This run uses the ASAP7 PDK with modified .lib files. The gates' delay, capacitance and power values were changed, so the results differ from those of the original ASAP7. The other PDK files (.lef, .gds, wire RC) are unchanged.

[config.mk]
export PLATFORM = asap7
export DESIGN_NAME = fifo_arbiter
export DESIGN_NICKNAME = d
export VERILOG_FILES = /design/src/rtl/arb_pkg.sv /design/src/rtl/rr_select.sv /design/src/rtl/fifo_arbiter.sv
export SDC_FILE = /design/constraint.sdc
export NUM_CORES = 1
export LEC_CHECK = 0
export ABC_AREA = 1
export BUFFER_PORTS_ARGS = -buffer_cell BUFx2_ASAP7_75t_R
export CAP_MARGIN = 20
export CORE_MARGIN = 1
export CORE_UTILIZATION = 48
export CORNER = WC
export DETAILED_ROUTE_END_ITERATION = 6
export PLACE_DENSITY = 0.9
export SKIP_CTS_REPAIR_TIMING = 1
export SLEW_MARGIN = 20
export SYNTH_ARGS = -nofsm -noshare
export SYNTH_HDL_FRONTEND = slang
export SYNTH_SLANG_ARGS = --single-unit
export WC_NLDM_LIB_FILES = /design/modified/asap7sc7p5t_AO_RVT_SS_nldm_211120.lib /design/modified/asap7sc7p5t_INVBUF_RVT_SS_nldm_220122.lib /design/modified/asap7sc7p5t_OA_RVT_SS_nldm_211120.lib /design/modified/asap7sc7p5t_SIMPLE_RVT_SS_nldm_211120.lib /design/modified/asap7sc7p5t_SEQ_RVT_SS_nldm_220123.lib
[constraint.sdc]
# times in ps, capacitances in fF
create_clock -name clk_i -period 600 [get_ports clk_i]
set_input_delay 90 -clock clk_i [delete_from_list [all_inputs] [get_ports clk_i]]
set_output_delay 90 -clock clk_i [all_outputs]
set_load 1 [all_outputs]
[src/rtl/arb_pkg.sv]
// Shared types and helpers for the round-robin FIFO arbiter.
package arb_pkg;

    typedef enum logic [1:0] {
        StIdle  = 2'b00,
        StRun   = 2'b01,
        StStall = 2'b10
    } arb_state_e;

    localparam int unsigned DefaultNIn  = 4;
    localparam int unsigned DefaultBurst = 2;

    function automatic int unsigned clog2(input int unsigned v);
        int unsigned r;
        r = 0;
        for (int unsigned i = 0; i < 32; i++) begin
            if ((64'd1 << i) < 64'(v)) begin
                r = i + 1;
            end
        end
        return r;
    endfunction

endpackage

[src/rtl/rr_select.sv]
// Circular first-one finder: scans req_i from start_i upward, wrapping at N.
module rr_select #(
    parameter int unsigned N    = 4,
    parameter int unsigned IdxW = 2
) (
    input  logic [N-1:0]    req_i,
    input  logic [IdxW-1:0] start_i,
    output logic [N-1:0]    gnt_o,
    output logic [IdxW-1:0] idx_o,
    output logic            valid_o
);

    always_comb begin
        int unsigned k;
        logic [IdxW-1:0] kw;
        gnt_o   = '0;
        idx_o   = '0;
        valid_o = 1'b0;
        k       = 0;
        kw      = '0;
        for (int unsigned i = 0; i < N; i++) begin
            k  = (32'(start_i) + i) % N;
            kw = IdxW'(k);
            if (!valid_o && req_i[kw]) begin
                valid_o   = 1'b1;
                gnt_o[kw] = 1'b1;
                idx_o     = kw;
            end
        end
    end

endmodule

[src/rtl/fifo_arbiter.sv]
// Round-robin arbiter draining N_IN upstream FIFOs into one downstream FIFO,
// with per-queue burst limit and downstream back-pressure.
module fifo_arbiter
    import arb_pkg::*;
#(
    parameter int unsigned WORD_SIZE = 12,
    parameter int unsigned N_IN      = DefaultNIn,
    parameter int unsigned BURST     = DefaultBurst
) (
    input  logic                              clk_i,
    input  logic                              rst_ni,
    input  logic [N_IN-1:0]                   in_empty_i,
    input  logic [N_IN*WORD_SIZE-1:0]         in_data_i,
    input  logic                              ds_almost_full_i,
    input  logic                              ds_full_i,
    output logic [N_IN-1:0]                   pop_o,
    output logic                              push_o,
    output logic [WORD_SIZE-1:0]              data_out_o,
    output logic [arb_pkg::clog2(N_IN)-1:0]   cur_q_o,
    output logic                              error_o
);

    localparam int unsigned QW = clog2(N_IN);
    localparam int unsigned BW = clog2(BURST + 1);

    arb_state_e           state_q, state_d;
    logic [QW-1:0]        cur_q_q, cur_q_d;
    logic [BW-1:0]        burst_cnt_q, burst_cnt_d;
    logic                 push_q, push_d;
    logic [WORD_SIZE-1:0] data_q, data_d;
    logic                 error_q, error_d;

    logic [N_IN-1:0] req;
    logic            go;
    logic            keep;
    logic [QW-1:0]   start_idx;
    logic [N_IN-1:0] rr_gnt;
    logic [QW-1:0]   rr_idx;
    logic            rr_valid;
    logic [QW-1:0]   sel_idx;

    assign req = ~in_empty_i;

    // Reset gates pop so nothing is requested upstream while held in reset.
    assign go = rst_ni & (state_q != StStall) & ~ds_almost_full_i & ~ds_full_i & (|req);

    assign start_idx = (cur_q_q == QW'(N_IN - 1)) ? '0 : cur_q_q + QW'(1);
    assign keep      = req[cur_q_q] & (32'(burst_cnt_q) < BURST);

    rr_select #(
        .N    (N_IN),
        .IdxW (QW)
    ) u_rr_select (
        .req_i   (req),
        .start_i (start_idx),
        .gnt_o   (rr_gnt),
        .idx_o   (rr_idx),
        .valid_o (rr_valid)
    );

    // The scan wraps back to cur_q last, so a lone non-empty queue restarts its burst.
    assign sel_idx = (keep || !rr_valid) ? cur_q_q : rr_idx;

    always_comb begin
        pop_o = '0;
        if (go) begin
            if (keep || !rr_valid) begin
                pop_o[cur_q_q] = 1'b1;
            end else begin
                pop_o = rr_gnt;
            end
        end
    end

    always_comb begin
        state_d     = StIdle;
        cur_q_d     = cur_q_q;
        burst_cnt_d = burst_cnt_q;
        push_d      = 1'b0;
        data_d      = data_q;
        error_d     = error_q | (push_q & ds_full_i);

        if (ds_almost_full_i || ds_full_i) begin
            state_d = StStall;
        end else if (|req) begin
            state_d = StRun;
        end

        if (go) begin
            push_d = 1'b1;
            data_d = in_data_i[32'(sel_idx) * WORD_SIZE +: WORD_SIZE];
            if (keep) begin
                burst_cnt_d = burst_cnt_q + BW'(1);
            end else begin
                cur_q_d     = sel_idx;
                burst_cnt_d = BW'(1);
            end
        end
    end

    always_ff @(posedge clk_i or negedge rst_ni) begin
        if (!rst_ni) begin
            state_q     <= StIdle;
            cur_q_q     <= '0;
            burst_cnt_q <= '0;
            push_q      <= 1'b0;
            data_q      <= '0;
            error_q     <= 1'b0;
        end else begin
            state_q     <= state_d;
            cur_q_q     <= cur_q_d;
            burst_cnt_q <= burst_cnt_d;
            push_q      <= push_d;
            data_q      <= data_d;
            error_q     <= error_d;
        end
    end

    assign push_o     = push_q;
    assign data_out_o = data_q;
    assign cur_q_o    = cur_q_q;
    assign error_o    = error_q;

endmodule

[asap7_excerpts/config.mk]
# From asap7/config.mk (excerpt)
# A value set with ?= is a default, which the design's own settings replace.
export DONT_USE_CELLS          = *x1p*_ASAP7* *xp*_ASAP7*
export DONT_USE_CELLS          += SDF* ICG*
export IO_PLACER_H             ?= M4
export IO_PLACER_V             ?= M5
export PLACE_DENSITY ?= 0.60
export MIN_ROUTING_LAYER       ?= M2
export MIN_CLK_ROUTING_LAYER   ?= M4
export MAX_ROUTING_LAYER       ?= M7
[asap7_excerpts/tech.lef]
# From asap7/lef/asap7_tech_1x_201209.lef (excerpt)
LAYER M2
  TYPE ROUTING ;
  DIRECTION HORIZONTAL ;
  WIDTH 0.018 ;
  PITCH 0.045 0.036 ;
END M2
LAYER M3
  TYPE ROUTING ;
  DIRECTION VERTICAL ;
  PITCH 0.036 ;
  WIDTH 0.018 ;
END M3
LAYER M4
  TYPE ROUTING ;
  DIRECTION HORIZONTAL ;
  PITCH 0.048 ;
  WIDTH 0.024 ;
END M4
LAYER M5
  TYPE ROUTING ;
  DIRECTION VERTICAL ;
  PITCH 0.048 ;
  WIDTH 0.024 ;
END M5
LAYER M6
  TYPE ROUTING ;
  DIRECTION HORIZONTAL ;
  PITCH 0.064 ;
  WIDTH 0.032 ;
END M6
LAYER M7
  TYPE ROUTING ;
  DIRECTION VERTICAL ;
  PITCH 0.064 ;
  WIDTH 0.032 ;
  TYPE ROUTING ;
  DIRECTION VERTICAL ;
END M7
# From asap7/lef/asap7sc7p5t_28_R_1x_220121a.lef (excerpt)
SITE asap7sc7p5t
  CLASS CORE ;
  SIZE 0.054 BY 0.270 ;
END asap7sc7p5t
[asap7_excerpts/setRC.tcl]
# From asap7/setRC.tcl (excerpt)
# kohm/um and fF/um, for estimates until the routed wires are extracted.
set_layer_rc -layer M2 -resistance 4.62311E-02 -capacitance 1.84542E-01
set_layer_rc -layer M3 -resistance 3.63251E-02 -capacitance 1.53955E-01
set_layer_rc -layer M4 -resistance 2.03083E-02 -capacitance 1.89434E-01
set_layer_rc -layer M5 -resistance 1.93005E-02 -capacitance 1.71593E-01
set_layer_rc -layer M6 -resistance 1.18619E-02 -capacitance 1.76146E-01
set_layer_rc -layer M7 -resistance 1.25311E-02 -capacitance 1.47030E-01
set_wire_rc -signal -resistance 3.23151E-02 -capacitance 1.73323E-01
set_wire_rc -clock -resistance 5.13971E-02 -capacitance 1.44549E-01
[asap7_excerpts/modified/cells.lib]
/* modified .lib: these are not the original PDK's values */
/* An excerpt, not the whole library; the values are the modified ones that the flow read. Cells:
   for some kinds of gate, the type with the most instances after synthesis of the first run. Some
   cells of the worst setup path after synthesis of the first run are included. Delay tables are
   given for some arcs of that path, cut to the rows and columns near its slews and loads. The other
   tables are samples, cut to their first index points. Units and nominal conditions, the same in
   each file, are given once. Everything else is left out. */
/* /design/modified/asap7sc7p5t_AO_RVT_SS_nldm_211120.lib (modified) */
library (asap7sc7p5t_AO_RVT_SS_nldm_211120) {
  delay_model : table_lookup;
  capacitive_load_unit (1,ff);
  leakage_power_unit : "1pW";
  time_unit : "1ps";
  voltage_unit : "1V";
  nom_voltage : 0.63;
  lu_table_template (delay_template_7x7_x1) {
    variable_1 : input_net_transition;
    variable_2 : total_output_net_capacitance;
  }
  power_lut_template (power_template_7x7_x1) {
    variable_1 : input_transition_time;
    variable_2 : total_output_net_capacitance;
  }
  cell (AOI21x1_ASAP7_75t_R) {
    area : 0.11664;
    leakage_power () {
      value : 1591.72;
    }
    pin (Y) {
      direction : output;
      function : "(!A1 * !B) + (!A2 * !B)";
      timing () {
        related_pin : "A2";
        timing_sense : negative_unate;
        timing_type : combinational;
        cell_fall (delay_template_7x7_x1) {
          index_1 ("20, 40");
          index_2 ("1.44, 2.88");
          values ( \
            "17.4917, 23.6793", \
            "21.8648, 28.7633" \
          );
        }
      }
      internal_power () {
        related_pin : "B";
        when : "(!A1 * !A2)";
        rise_power (power_template_7x7_x1) {
          index_1 ("5, 10, 20");
          index_2 ("0.36, 0.72, 1.44");
          values ( \
            "0.258841, 0.262011, 0.265094", \
            "0.25438, 0.256061, 0.260424", \
            "0.249232, 0.250887, 0.252814" \
          );
        }
      }
    }
    pin (A1) {
      direction : input;
      capacitance : 1.14269;
    }
    pin (A2) {
      direction : input;
      capacitance : 0.982741;
    }
    pin (B) {
      direction : input;
      capacitance : 1.18365;
    }
  }
}
/* /design/modified/asap7sc7p5t_INVBUF_RVT_SS_nldm_220122.lib (modified) */
library (asap7sc7p5t_INVBUF_RVT_SS_nldm_211120) {
  lu_table_template (delay_template_7x7_x1) {
    variable_1 : input_net_transition;
    variable_2 : total_output_net_capacitance;
  }
  cell (BUFx4f_ASAP7_75t_R) {
    area : 0.11664;
    pin (Y) {
      direction : output;
      function : "A";
      timing () {
        related_pin : "A";
        timing_sense : positive_unate;
        timing_type : combinational;
        cell_rise (delay_template_7x7_x1) {
          index_1 ("40, 80, 160");
          index_2 ("5.76, 11.52");
          values ( \
            "42.72, 52.7712", \
            "52.9161, 63.1189", \
            "67.3406, 77.7246" \
          );
        }
      }
    }
    pin (A) {
      direction : input;
      capacitance : 1.10988;
    }
  }
  cell (BUFx6f_ASAP7_75t_R) {
    area : 0.1458;
    leakage_power () {
      value : 6958.98;
    }
    pin (Y) {
      direction : output;
      function : "A";
    }
    pin (A) {
      direction : input;
      capacitance : 1.30951;
    }
  }
  cell (INVx1_ASAP7_75t_R) {
    area : 0.04374;
    leakage_power () {
      value : 735.444;
    }
    pin (Y) {
      direction : output;
      function : "!A";
    }
    pin (A) {
      direction : input;
      capacitance : 0.71767;
    }
  }
  cell (INVx8_ASAP7_75t_R) {
    area : 0.1458;
    pin (Y) {
      direction : output;
      function : "!A";
      timing () {
        related_pin : "A";
        timing_sense : negative_unate;
        timing_type : combinational;
        cell_rise (delay_template_7x7_x1) {
          index_1 ("20, 40");
          index_2 ("5.76, 11.52, 23.04");
          values ( \
            "22.1318, 29.6388, 43.7607", \
            "29.1654, 39.5011, 55.0138" \
          );
        }
      }
    }
    pin (A) {
      direction : input;
      capacitance : 5.29962;
    }
  }
}
/* /design/modified/asap7sc7p5t_OA_RVT_SS_nldm_211120.lib (modified) */
library (asap7sc7p5t_OA_RVT_SS_nldm_211120) {
  lu_table_template (delay_template_7x7_x1) {
    variable_1 : input_net_transition;
    variable_2 : total_output_net_capacitance;
  }
  cell (OAI22x1_ASAP7_75t_R) {
    area : 0.1458;
    leakage_power () {
      value : 3107.78;
    }
    pin (Y) {
      direction : output;
      function : "(!A1 * !A2) + (!B1 * !B2)";
      timing () {
        related_pin : "A1";
        timing_sense : negative_unate;
        timing_type : combinational;
        cell_rise (delay_template_7x7_x1) {
          index_1 ("5, 10");
          index_2 ("0.72, 1.44, 2.88");
          values ( \
            "22.2568, 29.1444, 42.6344", \
            "23.9814, 30.9439, 44.5342" \
          );
        }
      }
    }
    pin (A1) {
      direction : input;
      capacitance : 1.29215;
    }
    pin (A2) {
      direction : input;
      capacitance : 1.47347;
    }
    pin (B1) {
      direction : input;
      capacitance : 1.17923;
    }
    pin (B2) {
      direction : input;
      capacitance : 1.3604;
    }
  }
}
/* /design/modified/asap7sc7p5t_SIMPLE_RVT_SS_nldm_211120.lib (modified) */
library (asap7sc7p5t_SIMPLE_RVT_SS_nldm_211120) {
  lu_table_template (delay_template_7x7_x1) {
    variable_1 : input_net_transition;
    variable_2 : total_output_net_capacitance;
  }
  power_lut_template (power_template_7x7_x1) {
    variable_1 : input_transition_time;
    variable_2 : total_output_net_capacitance;
  }
  cell (AND2x2_ASAP7_75t_R) {
    area : 0.08748;
    leakage_power () {
      value : 1964.86;
    }
    pin (Y) {
      direction : output;
      function : "(A * B)";
    }
    pin (A) {
      direction : input;
      capacitance : 0.398271;
    }
    pin (B) {
      direction : input;
      capacitance : 0.436445;
    }
  }
  cell (AND3x2_ASAP7_75t_R) {
    area : 0.10206;
    pin (Y) {
      direction : output;
      function : "(A * B * C)";
      timing () {
        related_pin : "A";
        timing_sense : positive_unate;
        timing_type : combinational;
        cell_rise (delay_template_7x7_x1) {
          index_1 ("40, 80");
          index_2 ("1.44, 2.88, 5.76");
          values ( \
            "47.6975, 54.0408, 64.6725", \
            "58.1356, 64.6161, 75.2743" \
          );
        }
      }
    }
    pin (A) {
      direction : input;
      capacitance : 0.487781;
    }
    pin (B) {
      direction : input;
      capacitance : 0.453439;
    }
    pin (C) {
      direction : input;
      capacitance : 0.482578;
    }
  }
  cell (NAND2x1_ASAP7_75t_R) {
    area : 0.08748;
    leakage_power () {
      value : 683.333;
    }
    pin (Y) {
      direction : output;
      function : "(!A) + (!B)";
      timing () {
        related_pin : "A";
        timing_sense : negative_unate;
        timing_type : combinational;
        cell_fall (delay_template_7x7_x1) {
          index_1 ("40, 80, 160");
          index_2 ("1.44, 2.88, 5.76");
          values ( \
            "23.1024, 30.6006, 43.878", \
            "29.6083, 38.8115, 54.1855", \
            "37.7366, 50.1767, 69.6933" \
          );
        }
      }
      internal_power () {
        related_pin : "B";
        rise_power (power_template_7x7_x1) {
          index_1 ("5, 10, 20");
          index_2 ("0.72, 1.44, 2.88");
          values ( \
            "0.255476, 0.263467, 0.26928", \
            "0.244984, 0.254989, 0.261919", \
            "0.236836, 0.242233, 0.252336" \
          );
        }
      }
    }
    pin (A) {
      direction : input;
      capacitance : 1.18387;
    }
    pin (B) {
      direction : input;
      capacitance : 1.18329;
    }
  }
  cell (NOR2x1_ASAP7_75t_R) {
    area : 0.08748;
    leakage_power () {
      value : 1054.97;
    }
    pin (Y) {
      direction : output;
      function : "(!A * !B)";
      timing () {
        related_pin : "A";
        timing_sense : negative_unate;
        timing_type : combinational;
        cell_rise (delay_template_7x7_x1) {
          index_1 ("5, 10, 20");
          index_2 ("0.72, 1.44, 2.88");
          values ( \
            "20.917, 27.8922, 41.6903", \
            "23.3652, 30.3921, 44.2469", \
            "27.6033, 34.6827, 48.6217" \
          );
        }
      }
    }
    pin (A) {
      direction : input;
      capacitance : 0.940205;
    }
    pin (B) {
      direction : input;
      capacitance : 0.955654;
    }
  }
  cell (OR2x2_ASAP7_75t_R) {
    area : 0.08748;
    leakage_power () {
      value : 1462.39;
    }
    pin (Y) {
      direction : output;
      function : "(A) + (B)";
      timing () {
        related_pin : "B";
        timing_sense : positive_unate;
        timing_type : combinational;
        cell_fall (delay_template_7x7_x1) {
          index_1 ("20, 40, 80");
          index_2 ("2.88, 5.76");
          values ( \
            "47.9918, 57.3783", \
            "54.7497, 64.0864", \
            "65.7888, 75.4317" \
          );
        }
      }
    }
    pin (A) {
      direction : input;
      capacitance : 0.581832;
    }
    pin (B) {
      direction : input;
      capacitance : 0.59879;
    }
  }
  cell (TIEHIx1_ASAP7_75t_R) {
    area : 0.04374;
    leakage_power () {
      value : 1.30908;
    }
    pin (H) {
      direction : output;
      function : "1";
    }
  }
}
/* /design/modified/asap7sc7p5t_SEQ_RVT_SS_nldm_220123.lib (modified) */
library (asap7sc7p5t_SEQ_RVT_SS_nldm_220123) {
  lu_table_template (delay_template_7x7) {
    variable_1 : input_net_transition;
    variable_2 : total_output_net_capacitance;
  }
  power_lut_template (passive_power_template_7x1) {
    variable_1 : input_transition_time;
  }
  cell (DFFASRHQNx1_ASAP7_75t_R) {
    area : 0.37908;
    leakage_power () {
      value : 5205.71;
    }
    pin (QN) {
      direction : output;
      function : "IQN";
      timing () {
        related_pin : "CLK";
        timing_sense : non_unate;
        timing_type : rising_edge;
        cell_fall (delay_template_7x7) {
          index_1 ("5, 10");
          index_2 ("0.72, 1.44, 2.88");
          values ( \
            "66.6866, 74.4497, 86.232", \
            "68.2072, 75.9878, 87.7725" \
          );
        }
      }
    }
    pin (CLK) {
      direction : input;
      capacitance : 0.442662;
      internal_power () {
        when : "(!D * !RESETN * !SETN * !QN)";
        rise_power (passive_power_template_7x1) {
          index_1 ("5, 10, 20");
          values ( \
            "0.229249, 0.227552, 0.224862" \
          );
        }
      }
    }
    pin (D) {
      direction : input;
      capacitance : 0.538367;
    }
    pin (RESETN) {
      direction : input;
      capacitance : 0.718106;
    }
    pin (SETN) {
      direction : input;
      capacitance : 1.04694;
    }
    ff (IQN,IQNN) {
      clear : "!SETN";
      clocked_on : "CLK";
      next_state : "!D";
      preset : "!RESETN";
    }
  }
}
(results with the modified .lib)
Yosys cells after proc, flatten, opt, wreduce, memory -nomap -nowiden
Cells that the tools add are included.
{"block": "totals", "ff_bits": 20, "latch_bits": 0, "mem_bits_rw": 0, "rom_bits": 0, "output_inout_bits": 20, "word_cells": 96, "memories": 0}
{"block": "classes", "n_addsub": 5, "mul": 1, "n_div": 0, "magnitude_cmp": 11, "n_eq_ne": 2, "shift": 1, "muxes": 40, "bitwise_logic": 14, "n_reduce_logical": 16}
{"operator": "indexed part select 48 x 7 -> 12 bit", "count": 1}
{"operator": "two-way mux 4 bit", "count": 6}
{"operator": "two-way mux 1 bit", "count": 16}
{"operator": "two-way mux 2 bit", "count": 8}
{"operator": "less-than comparator 2 x 3 -> 1 bit (second input constant)", "count": 5}
{"operator": "OR 4 bit", "count": 3}
{"operator": "binary-select mux 1 bit (select 2 bit)", "count": 5}
{"operator": "demux 1 bit (select 2 bit)", "count": 5}
{"operator": "greater-or-equal comparator 2 x 1 -> 1 bit (second input constant)", "count": 5}
{"operator": "logical AND 1 bit", "count": 8}
{"operator": "adder 2 x 1 -> 2 bit (second input constant)", "count": 3}
{"operator": "bitwise AND 1 bit", "count": 6}
{"operator": "adder 2 bit (second input constant)", "count": 2}
{"operator": "logical NOT 1 bit", "count": 4}
{"operator": "multiplier 2 x 2 -> 4 bit (second input constant)", "count": 1}
{"operator": "NOT 4 bit", "count": 1}
{"operator": "OR reduction 4 bit", "count": 1}
{"operator": "NOT 1 bit", "count": 3}
{"operator": "equality test 2 bit (second input constant)", "count": 1}
{"operator": "logical OR 1 bit", "count": 2}
{"operator": "less-than comparator 2 bit (second input constant)", "count": 1}
{"operator": "!= test 2 bit (second input constant)", "count": 1}
{"operator": "AND reduction 2 bit", "count": 1}
{"operator": "OR 1 bit", "count": 1}

Logic depth before layout (Yosys ltp)
Gate-level depths: netlist of the first run.
{"block": "logic_depth", "depth_word": 19, "ltp_mapped": 14, "depth_no_buf": 12}

Cells and area by module
A second synthesis of the first run with hierarchy kept.
{"block": "hier_totals", "hier_cells": 296, "hier_area_um2": 33.097}
{"mod": "fifo_arbiter", "instances": 1, "cells_each": 222, "area_per_inst_um2": 25.398, "seq_area_each_um2": 7.582}
{"mod": "rr_select", "instances": 1, "cells_each": 74, "area_per_inst_um2": 7.698, "seq_area_each_um2": 0.000}

Worst setup path after synthesis of the first run
No wires, ideal clock.
{"block": "synth_timing", "path_type": "register to output", "from": "register cur_q_q[0] (netlist: cur_q_o[0])", "to": "output pop_o[0]", "arrival_time_ps": 506.3, "t_required_ps": 510.0, "slack_ps": 3.7, "stages_incl_launch_ff": 12, "path_buffers": 2, "cell_sequence": "DFFASRHQNx1 -> BUFx12f -> OR2x2 -> NAND2x2 -> NAND2x1 -> NAND2x2 -> AND3x2 -> AOI21x1 -> AND2x4 -> INVx8 -> BUFx4f -> AOI21x1"}
{"block": "synth_via", "elab_chain_len": 18}
{"element": "from (decl)", "line_no": "fifo_arbiter.sv:27", "rtl": "logic [QW-1:0] cur_q_q, cur_q_d;"}
{"element": "from (signal assigned)", "line_no": "fifo_arbiter.sv:111", "rtl": "cur_q_q <= cur_q_d;"}
{"element": "branches (longest 16 deep; another with less-than comparator 2 x 3 -> 1 bit)"}
{"element": "two-way mux 4 bit *", "line_no": "fifo_arbiter.sv:67", "rtl": "if (keep || !rr_valid) begin"}
{"element": "two-way mux 4 bit *", "line_no": "fifo_arbiter.sv:66", "rtl": "if (go) begin"}
{"element": "to (decl)", "line_no": "fifo_arbiter.sv:16", "rtl": "output logic [N_IN-1:0] pop_o,"}
Every way passes the cells marked *. The select of a mux whose other input is x is not followed.

Final worst setup path of the first run
{"block": "layout_timing", "from": "register cur_q_q[0] (netlist: cur_q_o[0])", "to": "output pop_o[3]"}
Same word-level chain as after synthesis.

The excerpt's cells in the synthesized netlist of the first run
{"cell": "AOI21x1", "count": 69, "total_area_um2": 8.048}
{"cell": "INVx1", "count": 61, "total_area_um2": 2.668}
{"cell": "NAND2x1", "count": 37, "total_area_um2": 3.237}
{"cell": "DFFASRHQNx1", "count": 20, "total_area_um2": 7.582}
{"cell": "NOR2x1", "count": 15, "total_area_um2": 1.312}
{"cell": "OR2x2", "count": 15, "total_area_um2": 1.312}
{"cell": "AND2x2", "count": 8, "total_area_um2": 0.700}
{"cell": "BUFx6f", "count": 4, "total_area_um2": 0.583}
{"cell": "INVx8", "count": 2, "total_area_um2": 0.292}
{"cell": "BUFx4f", "count": 2, "total_area_um2": 0.233}
{"cell": "OAI22x1", "count": 1, "total_area_um2": 0.146}
{"cell": "AND3x2", "count": 1, "total_area_um2": 0.102}
{"cell": "TIEHIx1", "count": 1, "total_area_um2": 0.044}
{"cell": "other types (15)", "count": 48, "total_area_um2": 5.890}
{"cell": "total", "count": 284, "total_area_um2": 32.149}

Cell delays on the worst setup path before layout of the first run
No wires, ideal clock.
{"block": "synth_launch", "path_type": "register to output", "launch_clk_at_ps": 0.0}
{"cell": "DFFASRHQNx1", "arc": "CLK->QN", "edges": "rise->fall", "input_transition_ps": 0.0, "fanout": 1, "output_load_fF": 2.54, "arc_delay_ps": 81.9, "out_arrival_ps": 81.9}
{"cell": "BUFx12f", "arc": "A->Y", "edges": "fall->fall", "input_transition_ps": 46.9, "fanout": 6, "output_load_fF": 12.61, "arc_delay_ps": 43.9, "out_arrival_ps": 125.8}
{"cell": "OR2x2", "arc": "B->Y", "edges": "fall->fall", "input_transition_ps": 20.8, "fanout": 3, "output_load_fF": 3.97, "arc_delay_ps": 51.8, "out_arrival_ps": 177.7}
{"cell": "NAND2x2", "arc": "B->Y", "edges": "fall->rise", "input_transition_ps": 33.9, "fanout": 2, "output_load_fF": 3.48, "arc_delay_ps": 30.3, "out_arrival_ps": 208.0}
{"cell": "NAND2x1", "arc": "A->Y", "edges": "rise->fall", "input_transition_ps": 41.1, "fanout": 2, "output_load_fF": 3.20, "arc_delay_ps": 32.3, "out_arrival_ps": 240.3}
{"cell": "NAND2x2", "arc": "A->Y", "edges": "fall->rise", "input_transition_ps": 40.7, "fanout": 7, "output_load_fF": 5.73, "arc_delay_ps": 43.5, "out_arrival_ps": 283.8}
{"cell": "AND3x2", "arc": "A->Y", "edges": "rise->rise", "input_transition_ps": 56.5, "fanout": 2, "output_load_fF": 1.55, "arc_delay_ps": 52.5, "out_arrival_ps": 336.3}
{"cell": "AOI21x1", "arc": "A2->Y", "edges": "rise->fall", "input_transition_ps": 23.4, "fanout": 3, "output_load_fF": 1.83, "arc_delay_ps": 20.0, "out_arrival_ps": 356.2}
{"cell": "AND2x4", "arc": "B->Y", "edges": "fall->fall", "input_transition_ps": 25.6, "fanout": 6, "output_load_fF": 9.96, "arc_delay_ps": 42.9, "out_arrival_ps": 399.2}
{"cell": "INVx8", "arc": "A->Y", "edges": "fall->rise", "input_transition_ps": 30.8, "fanout": 9, "output_load_fF": 10.58, "arc_delay_ps": 33.5, "out_arrival_ps": 432.6}
{"cell": "BUFx4f", "arc": "A->Y", "edges": "rise->rise", "input_transition_ps": 40.8, "fanout": 10, "output_load_fF": 11.04, "arc_delay_ps": 52.1, "out_arrival_ps": 484.8}
{"cell": "AOI21x1", "arc": "B->Y", "edges": "rise->fall", "input_transition_ps": 47.3, "fanout": 1, "output_load_fF": 1.00, "arc_delay_ps": 21.5, "out_arrival_ps": 506.3}
{"block": "synth_capture", "arrival_time_ps": 506.3, "t_required_ps": 510.0, "slack_ps": 3.7}

(results with the modified .lib)
==> results.tsv, run 1 <==
metric	value	unit
io_pins	76	
grt_pass1_wl	1.058	mm
gp_congestion	0.5500	
final_cells	456	
busiest_layer	M3	
diodes	0	
m3_length	378	µm
area_delta_synth_final	30.88	%
crit_slowest_cell	DFFASRHQNx1	
synth_cell_types	28	
syn_avg_cell_area	0.1132	µm²
hp-class	input port to flop	
clock_latency	76	ps
cp-start-kind	flop	
ant_nets	0	
yosysTopAreaCell	AOI21x1	
cap_violations	0	
nets	453	
grt_use_total	7.885	%
clock_sinks	20	
ys_top_cells_by_area	AOI21x1 25%, DFFASRHQNx1 24%, NAND2x1 10%	
fmax	1.492	GHz
period_share	111.7	%
m2_length	222	µm
arrival	580	ps
drt_first_pass_iters	4	
worst-path-buf-inv	4	
wire_per_inst	1.577	µm
htreeDepth	1	
critPathTopFamily	buffers and inverters	
vias_per_cell	5.967	
path_max_fanout	7	
initial_utilization	48.68	%
portBuffers	75	
layout-drive-gt1-share	39.39	%
cts_tree	built	
gr-usage-m3	17.15	%
post-route-drc-count	0	
grt.m4_usage	2.661	%
ys_seq_area_share	23.58	%
cp-end-kind	output port	
slew_viol_final	0	
failed_checks	negative setup slack	
syn_inst	284	
grtUsagem2	15.95	%
die_h	10.18	µm
fin_area	42.08	µm²
critPathMaxStageDelay	90	ps
num_vias	2721	
post_dp_cell_area	40.08	µm²
cp.required	510	ps
status	finished, violations left	
grt-ovfl-total	0	
critPathKind	flop to output port	
die_area	103.7	µm²
setup_slack	-70.06	ps
rows	30	
dp.cells	441	
grt_start_max_net_pins	37	
clockBufferDepth	2	
syn_area	32.15	µm²
first_iter_violations	16	
core_region_area	66.05	µm²
slew_headroom	53.80	%
finalSetupViolations	16	
fin_crit	670.1	ps
tightest_slew	147.8	ps
dp_hpwl	556.4	µm
wl_m4	81	µm
clk_pin_slew	60	ps
crit_path_frequent_cell	NAND2x2	
grt_pass1_vias	2613	
rsz0062_at_grt	yes	
hold_viol_final	0	
cts-root-buf	BUFx2	
fp.dieW	10.18	µm
fin_worst_skew	6.386	ps
n_fill_cell	325	
r2r_slack	-9	ps
cp_cell_sequence	BUFx6f -> BUFx12f -> NAND2x2 -> NAND2x2 -> NAND2x2 -> NAND2x2 -> BUFx2 -> AOI21x1 -> OAI22x1 -> NAND2x1 -> AOI21x1 -> BUFx2	
wl	719	µm
synth_top_area_share	25.03	%
ys_warn_count	1	
ys_ff_latch	20	
cts-buffers-inserted	3	
cells in the mapped netlist, drive strengths merged:
cell,instances
OR3,3
AOI21,69
NAND3,2
AND3,5
TIEHI,1
OAI22,1
BUF,11
AND2,10
AOI22,1
NOR2,15
DFFASRHQN,20
OA21,1
OR2,16
AO21,11
AO31,1
INV,65
AO221,1
NAND2,51
metal layers:
metal  share of wire [%]  vias to the layer above
M2                    31                     1394
M1                     -                     1078
M7                     0                        -
M4                    11                       51
M3                    53                      198
M5                   5.3                        0
M6                     0                        0
sequential cells by signal, indices dropped and copies added (netlist names):
| signal | count |
|---|---|
| burst_cnt_q | 2 |
| cur_q_o | 2 |
| data_out_o | 12 |
| error_o | 1 |
| push_o | 1 |
| state_q | 2 |
path summary, 6_finish.rpt:
kind | from | endpoint | cells after the start
setup / recovery | cur_q_o[0] | pop_o[3] | 12
hold / removal | ds_full_i | error_o | 2
setup reg to reg | cur_q_o[0] | data_out_o[1] | 14
hold reg to reg | burst_cnt_q[0] | burst_cnt_q[0] | 1
max in group asynchronous | rst_ni | cur_q_o[1] | 2
min in group asynchronous | rst_ni | data_out_o[0] | 2
through the flow:
| stage | setup slack (ps) | hold WS [ps] | utilization (%) | setup TNS [ps] |
|---|---|---|---|---|
| finish | -70.06 | 42.18 | 63.71 | -321.9 |
| global route | -86.85 | 38.92 | 63.71 | -628.6 |
| CTS | -89.71 | 41.06 | 61.28 | -344.1 |
| detailed placement | 3.787 | 73.57 | 60.68 | 0 |
| global placement | 13.81 | 72.58 | 60.68 | 0 |
| floorplan | 3.722 | 66.55 | - | 0 |
logic make-up (layout without fill, tap and decap cells):
family          Yosys count  in the layout  synth area share (%)
flops                    20             20                 23.58
buf+inv                  76            169                 14.60
compound gates           85             85                 30.43
other cells               1             20                0.1361
simple gates            102            102                 31.25
cell type report:
class	count	area (µm²)	area share, %
tie cells	20	0.8748	2.079
repair buffers	100	8.252	19.61
well taps	60	1.750	4.158
inverters	65	3.120	7.415
multi-input cells	187	20.11	47.78
flip-flops and latches	20	7.582	18.02
clock buffers	4	0.3937	0.9356
placed cells by master (no fill, tap or decap), types with 3 or more instances in the layout:
cell / synthesis / routed
NOR2x1: 15 / 15
NAND2x1: 37 / 35
DFFASRHQNx1: 20 / 20
AO21x1: 11 / 10
BUFx6f: 4 / 6
INVx1: 61 / 59
NAND2x2: 14 / 16
BUFx2: 0 / 87
OR2x2: 15 / 14
TIEHIx1: 1 / 20
BUFx3: 3 / 5
AOI21x1: 69 / 69
AND2x4: 2 / 3
AND3x1: 4 / 4
OR3x1: 3 / 3
INVx2: 1 / 3
AND2x2: 8 / 7
Power of run 1 is not shown: default switching activity piles up to over one toggle a cycle in this logic, so the estimate is an artifact.
==> run 2: changes to the inputs <==
--- a/config.mk
+++ b/config.mk
@@ -9,13 +9,15 @@
 export BUFFER_PORTS_ARGS = -buffer_cell BUFx2_ASAP7_75t_R
 export CAP_MARGIN = 20
 export CORE_MARGIN = 1
-export CORE_UTILIZATION = 48
+export CORE_UTILIZATION = 49
 export CORNER = WC
 export DETAILED_ROUTE_END_ITERATION = 6
-export PLACE_DENSITY = 0.9
+export PLACE_DENSITY = 0.91
 export SKIP_CTS_REPAIR_TIMING = 1
 export SLEW_MARGIN = 20
 export SYNTH_ARGS = -nofsm -noshare
 export SYNTH_HDL_FRONTEND = slang
+export SYNTH_HIERARCHICAL = 1
+export SYNTH_MINIMUM_KEEP_SIZE = 0
 export SYNTH_SLANG_ARGS = --single-unit
 export WC_NLDM_LIB_FILES = /design/modified/asap7sc7p5t_AO_RVT_SS_nldm_211120.lib /design/modified/asap7sc7p5t_INVBUF_RVT_SS_nldm_220122.lib /design/modified/asap7sc7p5t_OA_RVT_SS_nldm_211120.lib /design/modified/asap7sc7p5t_SIMPLE_RVT_SS_nldm_211120.lib /design/modified/asap7sc7p5t_SEQ_RVT_SS_nldm_220123.lib
(results with the modified .lib)
==> run 2 against run 1 <==
The flow still finishes with violations (negative setup slack). Critical endpoint is now pop_o[0]. Worst hold slack worse by 4.1 ps. Routed wire length increased by 19%. Final cell count up 8.6%.
==> results.tsv, run 2 <==
metric	value	unit	change
status	finished, violations left		
failed_checks	negative setup slack		
drt_first_pass_iters	3		-1
hold_depth	2		unchanged
cp.required	510	ps	about the same
ys_ff_latch	20		unchanged
io_pins	76		unchanged
ys_top_cells_by_area	AOI21x1 24%, DFFASRHQNx1 23%, NAND2x1 10%		
fin_hold_ws	38.05	ps	-4.134 ps
endpoint	pop_o[0]		
final_common_cell	BUFx2		
diodes	0		unchanged
grt_pass1_vias	2880		+10%
path_max_fanout	4		-3
tightest_slew	213.3	ps	+65.48 ps
wl	857	µm	+19%
ant_nets	0		unchanged
fmax	1.271	GHz	-15%
critPathMaxStageDelay	114	ps	+24 ps
htreeDepth	1		unchanged
rsz0062_at_grt	yes		
cts-buffers-inserted	3		unchanged
slew_viol_final	0		unchanged
syn_area	33.10	µm²	+2.9%
cp_cell_sequence	INVx5 -> AND2x4 -> INVx4 -> NAND2x2 -> OR2x6 -> AND2x4 -> NAND2x2 -> BUFx3 -> AOI21x1 -> AND2x4 -> NAND2x1 -> NAND3x1 -> OA21x2 -> OA21x2 -> BUFx3		
cp-start-kind	flop		
area_delta_synth_final	38.32	%	
final_cells	495		+8.6%
ys_warn_count	33		+32
cap_violations	0		unchanged
hold_path.startpoint	ds_full_i		
synth_commonest_cells	68 x AOI21x1, 51 x INVx1, 39 x NAND2x1		
cp-end-kind	output port		
worst-path-buf-inv	4		unchanged
vias_per_cell	6.307		+5.7%
grt-ovfl-total	0		unchanged
cts-root-buf	BUFx2		
startpoint	cur_q_o[1]		
grt_start_max_net_pins	25		-32%
gp_congestion	0.5301		-3.6%
worst-r2r-cell-count	17		+3
wire_per_inst	1.731	µm	+9.8%
rows	30		unchanged
hp-class	input port to flop		
core_region_area	66.05	µm²	unchanged
layout-drive-gt1-share	43.68	%	+4.3 points
setup_slack	-186.6	ps	-116.5 ps
synth_top_area_share	23.96	%	-1.1 points
clock_sinks	20		unchanged
crit_slowest_cell	DFFASRHQNx1		
clk_pin_slew	63	ps	+4 ps
grt_pass1_wl	1.241	mm	+17%
largest_register_ffs	12		unchanged
syn_inst	296		+4.2%
slew_headroom	33.34	%	-20 points
crit_path_frequent_cell	AND2x4		
first_iter_violations	26		+10
portBuffers	75		unchanged
r2r-end	data_out_o[11]		
dp.cells	477		+8.2%
die_area	104.4	µm²	+0.69%
ys_async_sr_fraction	100.0	%	unchanged
critPathTopFamily	simple AND/OR/NAND/NOR gates		
r2r_start	cur_q_o[0]		
dp_hpwl	656	µm	+18%
r2r_slack	-148	ps	-140 ps
finalSetupViolations	18		+2
period_share	131.1	%	+19 points
nets	492		+8.6%
fp.dieW	10.22	µm	+0.34%
tns	-2637	ps	-2315 ps
clockBufferDepth	2		unchanged
mostFrequentLayoutCells	103 x BUFx2, 68 x AOI21x1, 49 x INVx1		
yosysTopAreaCell	AOI21x1		
num_vias	3122		+15%
synth_cell_types	28		unchanged
hold_viol_final	0		unchanged
grt_use_total	9.178	%	+1.3 points
syn_avg_cell_area	0.1118	µm²	-1.2%
die_h	10.22	µm	+0.34%
fin_worst_skew	7.023	ps	+0.6362 ps
clock_latency	78	ps	+3 ps
ys_seq_area_share	22.91	%	-0.68 points
synth.most_common_cell	AOI21x1		
fin_crit	786.6	ps	+116.5 ps
cp.depth	15		+3
post-route-drc-count	0		unchanged
postSynth.topFlopCell	DFFASRHQNx1		
critPathKind	flop to output port		
arrival	697	ps	+117 ps
cts_tree	built		
initial_utilization	50.11	%	+1.4 points
## run 2: cell count changes after synthesis, moves of 3 or more
cell,change
OR2x2,-13
AO21x1,+17
INVx2,+4
INVx1,-10
BUFx2,+9
OA21x2,+9
AND2x2,+3
NAND2x2,-9
BUFx3,-3
AND2x4,+5
## run 2: layer usage
layer | part of all wire, % | GRT usage, % | vias to the layer above | wire, µm
M7 | 0 | 0 | - | 0
M6 | 0 | 0 | 0 | 0
M5 | 5.8 | 2.294 | 0 | 50
M4 | 14 | 2.644 | 59 | 123
M3 | 49 | 19.16 | 274 | 419
M2 | 31 | 20.36 | 1592 | 264
M1 | - | - | 1197 | -
## run 2: cell type report
| class | count | area, µm² |
|---|---|---|
| Clock buffer | 3 | 0.2187 |
| Clock inverter | 1 | 0.07290 |
| Fill cell | 296 | 20.27 |
| Inverter | 59 | 2.858 |
| Multi-Input combinational cell | 201 | 21.52 |
| Sequential cell | 20 | 7.582 |
| Tap cell | 60 | 1.750 |
| Tie cell | 20 | 0.8748 |
| Timing Repair Buffer | 131 | 10.91 |
## run 2: worst min-delay path by stage
| stage | endpoint | slack (ps) |
|---|---|---|
| after floorplan | burst_cnt_q[0] | 67 |
| after global placement | burst_cnt_q[0] | 74 |
| after detailed placement | burst_cnt_q[0] | 75 |
| after CTS | error_o | 40 |
| after global routing | error_o | 35 |
| final | error_o | 38 |
## run 2: cells by family (layout without fill, tap and decap cells)
group | Yosys count | count (layout) | share of synthesized area [%]
compound gates | 111 | 111 | 36.70
buf+inv | 74 | 194 | 13.17
flops | 20 | 20 | 22.91
other cells | 1 | 20 | 0.1322
simple gates | 90 | 90 | 27.09
## run 2: worst reg2reg max path: stages, from the launching register on
cell and delay, ps:
DFFASRHQNx1 112, INVx3 43, NAND2x2 37, NAND2x2 28
OR2x6 53, NAND2x2 34, NAND2x2 23, AND2x4 32
OR3x1 68, BUFx3 48, AND2x4 39, BUFx6f 30
BUFx6f 26, NAND2x2 32, BUFx6f 44, AO21x1 33
AOI21x1 19, AOI21x1 23
## run 2: through the flow
step / util, % / setup slack (ps) / instance area [µm²]
global route: 69.32 / -199.7 / 45.78
CTS: 66.49 / -200.7 / 43.92
floorplan: - / -124.7 / 34.37
global placement: 66.05 / -96.18 / 43.62
finish: 69.32 / -186.6 / 45.78
detailed placement: 66.05 / -104.3 / 43.62
Power of run 2 is left out for the same reason.
==> run 3: changes to the inputs <==
--- a/config.mk
+++ b/config.mk
@@ -5,14 +5,14 @@
 export SDC_FILE = /design/constraint.sdc
 export NUM_CORES = 1
 export LEC_CHECK = 0
-export ABC_AREA = 1
+export ABC_AREA = 0
 export BUFFER_PORTS_ARGS = -buffer_cell BUFx2_ASAP7_75t_R
 export CAP_MARGIN = 20
 export CORE_MARGIN = 1
-export CORE_UTILIZATION = 49
+export CORE_UTILIZATION = 46
 export CORNER = WC
 export DETAILED_ROUTE_END_ITERATION = 6
-export PLACE_DENSITY = 0.91
+export PLACE_DENSITY = 0.9
 export SKIP_CTS_REPAIR_TIMING = 1
 export SLEW_MARGIN = 20
 export SYNTH_ARGS = -nofsm -noshare
(results with the modified .lib)
==> run 3 against run 2 <==
The flow still finishes with violations (negative setup slack). Global-route usage shrank 0.099 points. Worst hold slack gained 3.5 ps. Critical path depth decreased by 4. Register-to-register slack improved by 93 ps. Routed wire length is 26% lower. Sequential share of layout area is 5.6 points higher. Via count is 22% lower.
==> results.tsv, run 3 <==
metric	value	unit	change
final_common_cell	BUFx2		
m3_length	300	µm	-28%
synth_commonest_cells	38 x AO21x1, 28 x AND3x1, 24 x INVx1		
critPathMaxStageDelay	95	ps	-19 ps
fin_worst_skew	7.173	ps	+0.1503 ps
hold_viol_final	0		unchanged
num_vias	2423		-22%
core_region_area	53.54	µm²	-19%
crit_slowest_cell	XOR2x2		
syn_avg_cell_area	0.1271	µm²	+14%
hp-class	input port to flop		
fin_crit	655.9	ps	-130.7 ps
power_density	10140	nW/µm²	
area_delta_synth_final	36.69	%	
fmax	1.525	GHz	+20%
diodes	0		unchanged
rsz0062_at_grt	yes		
cts-root-buf	BUFx2		
nets	366		-26%
rows	27		-10%
worst-r2r-cell-count	11		-6
cts_tree	built		
syn_area	25.03	µm²	-24%
critPathKind	flop to flop		
arrival	709	ps	+13 ps
grt-ovfl-total	0		unchanged
ys_warn_count	33		unchanged
cp.required	653	ps	+143 ps
fp.dieW	9.377	µm	-8.2%
dp_hpwl	522.9	µm	-20%
clock_latency	77	ps	about the same
hold_path.startpoint	ds_full_i		
r2r_slack	-56	ps	+93 ps
leakagePower	382.1	nW	
cts-buffers-inserted	3		unchanged
power_frac_clock	5.7	%	
cap_violations	0		unchanged
seqCellArea	7.582	µm²	unchanged
htreeDepth	1		unchanged
postSynth.topFlopCell	DFFASRHQNx1		
finalSetupViolations	16		-2
clockBufferDepth	2		unchanged
wl_m4	87	µm	-29%
largest_register_ffs	12		unchanged
die_h	9.377	µm	-8.2%
fin_util	63.92	%	-5.4 points
m2_length	189	µm	-28%
grt_pass1_wl	1.020	mm	-18%
gp_congestion	0.5542		+4.5%
post-route-drc-count	0		unchanged
dp.cells	357		-25%
mostFrequentLayoutCells	94 x BUFx2, 37 x AO21x1, 28 x AND3x1		
synth_cell_types	34		+21%
p_seq_share	17.1	%	
grt_use_total	9.079	%	-0.099 points
whs_endpoint	error_o		
initial_utilization	46.76	%	-3.4 points
layout-drive-gt1-share	49.84	%	+6.2 points
synth.most_common_cell	AO21x1		
ys_top_cells_by_area	DFFASRHQNx1 30%, AO21x1 13%, AND3x1 9.8%		
ir_drop	0.002955	V	
ys_ff_latch	20		unchanged
grt_start_max_net_pins	25		unchanged
r2r-end	data_out_o[2]		
drt_first_pass_iters	4		+1
failed_checks	negative setup slack		
worst-path-buf-inv	3		-1
multi_input_area	14.08	µm²	-35%
grt_pass1_vias	2327		-19%
p_int	0.0002154	W	
final_cells	363		-27%
slew_headroom	53.15	%	+20 points
slew_viol_final	0		unchanged
pwr-share-comb	77.1	%	
hold_depth	2		unchanged
r2r_start	cur_q_o[1]		
vias_per_cell	6.675		+5.8%
cp-start-kind	flop		
first_iter_violations	64		+150%
portBuffers	75		unchanged
ant_nets	0		unchanged
clock_sinks	20		unchanged
yosysTopAreaCell	DFFASRHQNx1		
setup_slack	-55.91	ps	+130.7 ps
synth_top_area_share	30.29	%	+6.3 points
place_ws	-43.85	ps	+60.50 ps
path_max_fanout	5		+1
status	finished, violations left		
die_area	87.93	µm²	-16%
swShare	37.79	%	
period_share	109.3	%	-22 points
cp_cell_sequence	XOR2x2 -> BUFx6f -> INVx11 -> OR3x1 -> OA211x2 -> NAND2x1 -> AO211x2 -> BUFx3 -> AND3x1 -> AO21x1 -> OA222x2		
ys_seq_area_share	30.29	%	+7.4 points
total_power	0.0003469	W	
io_pins	76		unchanged
wire_per_inst	1.758	µm	+1.5%
clk_pin_slew	60	ps	-3 ps
wl	638	µm	-26%
power_switching	0.0001311	W	
syn_inst	197		-33%
n_fill_cell	292		-1.4%
cp-end-kind	flop		
startpoint	cur_q_o[1]		
ys_async_sr_fraction	100.0	%	unchanged
tightest_slew	149.9	ps	-63.39 ps
critPathTopFamily	compound AO/OA/AOI/OAI gates		
## run 3: cell types whose count changed after synthesis, moves of 7 or more
cell,before,now
INVx1,51,24
AOI21x1,68,4
AND2x4,7,0
OA222x2,0,12
AND3x1,5,28
NAND2x1,39,7
NOR2x1,14,3
AO21x1,28,38
## run 3: metrics by stage
step | TNS (ps) | hold WS [ps] | cell area (µm²)
floorplan | -1460 | 66.55 | 26.05
global placement | -436.0 | 73.67 | 33.58
detailed placement | -506.4 | 73.62 | 33.58
CTS | -796.3 | 41.76 | 33.97
global route | -1033 | 39.57 | 34.22
finish | -805.4 | 41.53 | 34.22
## run 3: final cells by class
class                           count  share of cell area [%]
Clock buffer                        4                   1.150
Multi-Input combinational cell    131                   41.16
Tap cell                           54                   4.602
Sequential cell                    20                   22.16
Inverter                           31                   4.729
Tie cell                           20                   2.556
Timing Repair Buffer              103                   23.65
## run 3: power groups by stage
stage               logic (W)  registers (W)  clock network, W
floorplan            0.000222      0.0000615                 0
global route         0.000276      0.0000602         0.0000206
global placement     0.000257      0.0000603                 0
CTS                  0.000260      0.0000595         0.0000197
detailed placement   0.000260      0.0000606                 0
finish               0.000268      0.0000594         0.0000199
## run 3: logic make-up (layout without fill, tap and decap cells)
group / count (synthesis) / in the layout / synth area share (%)
AOI/OAI and AO/OA: 73 / 73 / 34.13
and+or+nand+nor: 57 / 57 / 21.20
buffers and inverters: 45 / 138 / 13.57
DFF: 20 / 20 / 30.29
other: 1 / 20 / 0.1747
xor gates and xnor gates: 1 / 1 / 0.6407
## run 3: routing by layer
metal  share of wire, %  GRT usage, %  up-vias
M1                    -             -      910
M2                   30         17.27     1220
M3                   47         18.60      231
M4                   14         2.674       62
M5                  9.6         5.885        0
M6                    0             0        0
M7                    0             0        -
## run 3: worst max path at each step
stage                     depth (start not counted)       endpoint  slack, ps
final                                            11  data_out_o[2]        -56
after global routing                             11  data_out_o[5]        -69
after detailed placement                         11  data_out_o[7]        -44
after global placement                           11  data_out_o[7]        -38
after CTS                                         9       pop_o[2]        -65
after floorplan                                  12  data_out_o[9]       -118
No activity file was read; power rests on OpenSTA's default activity.
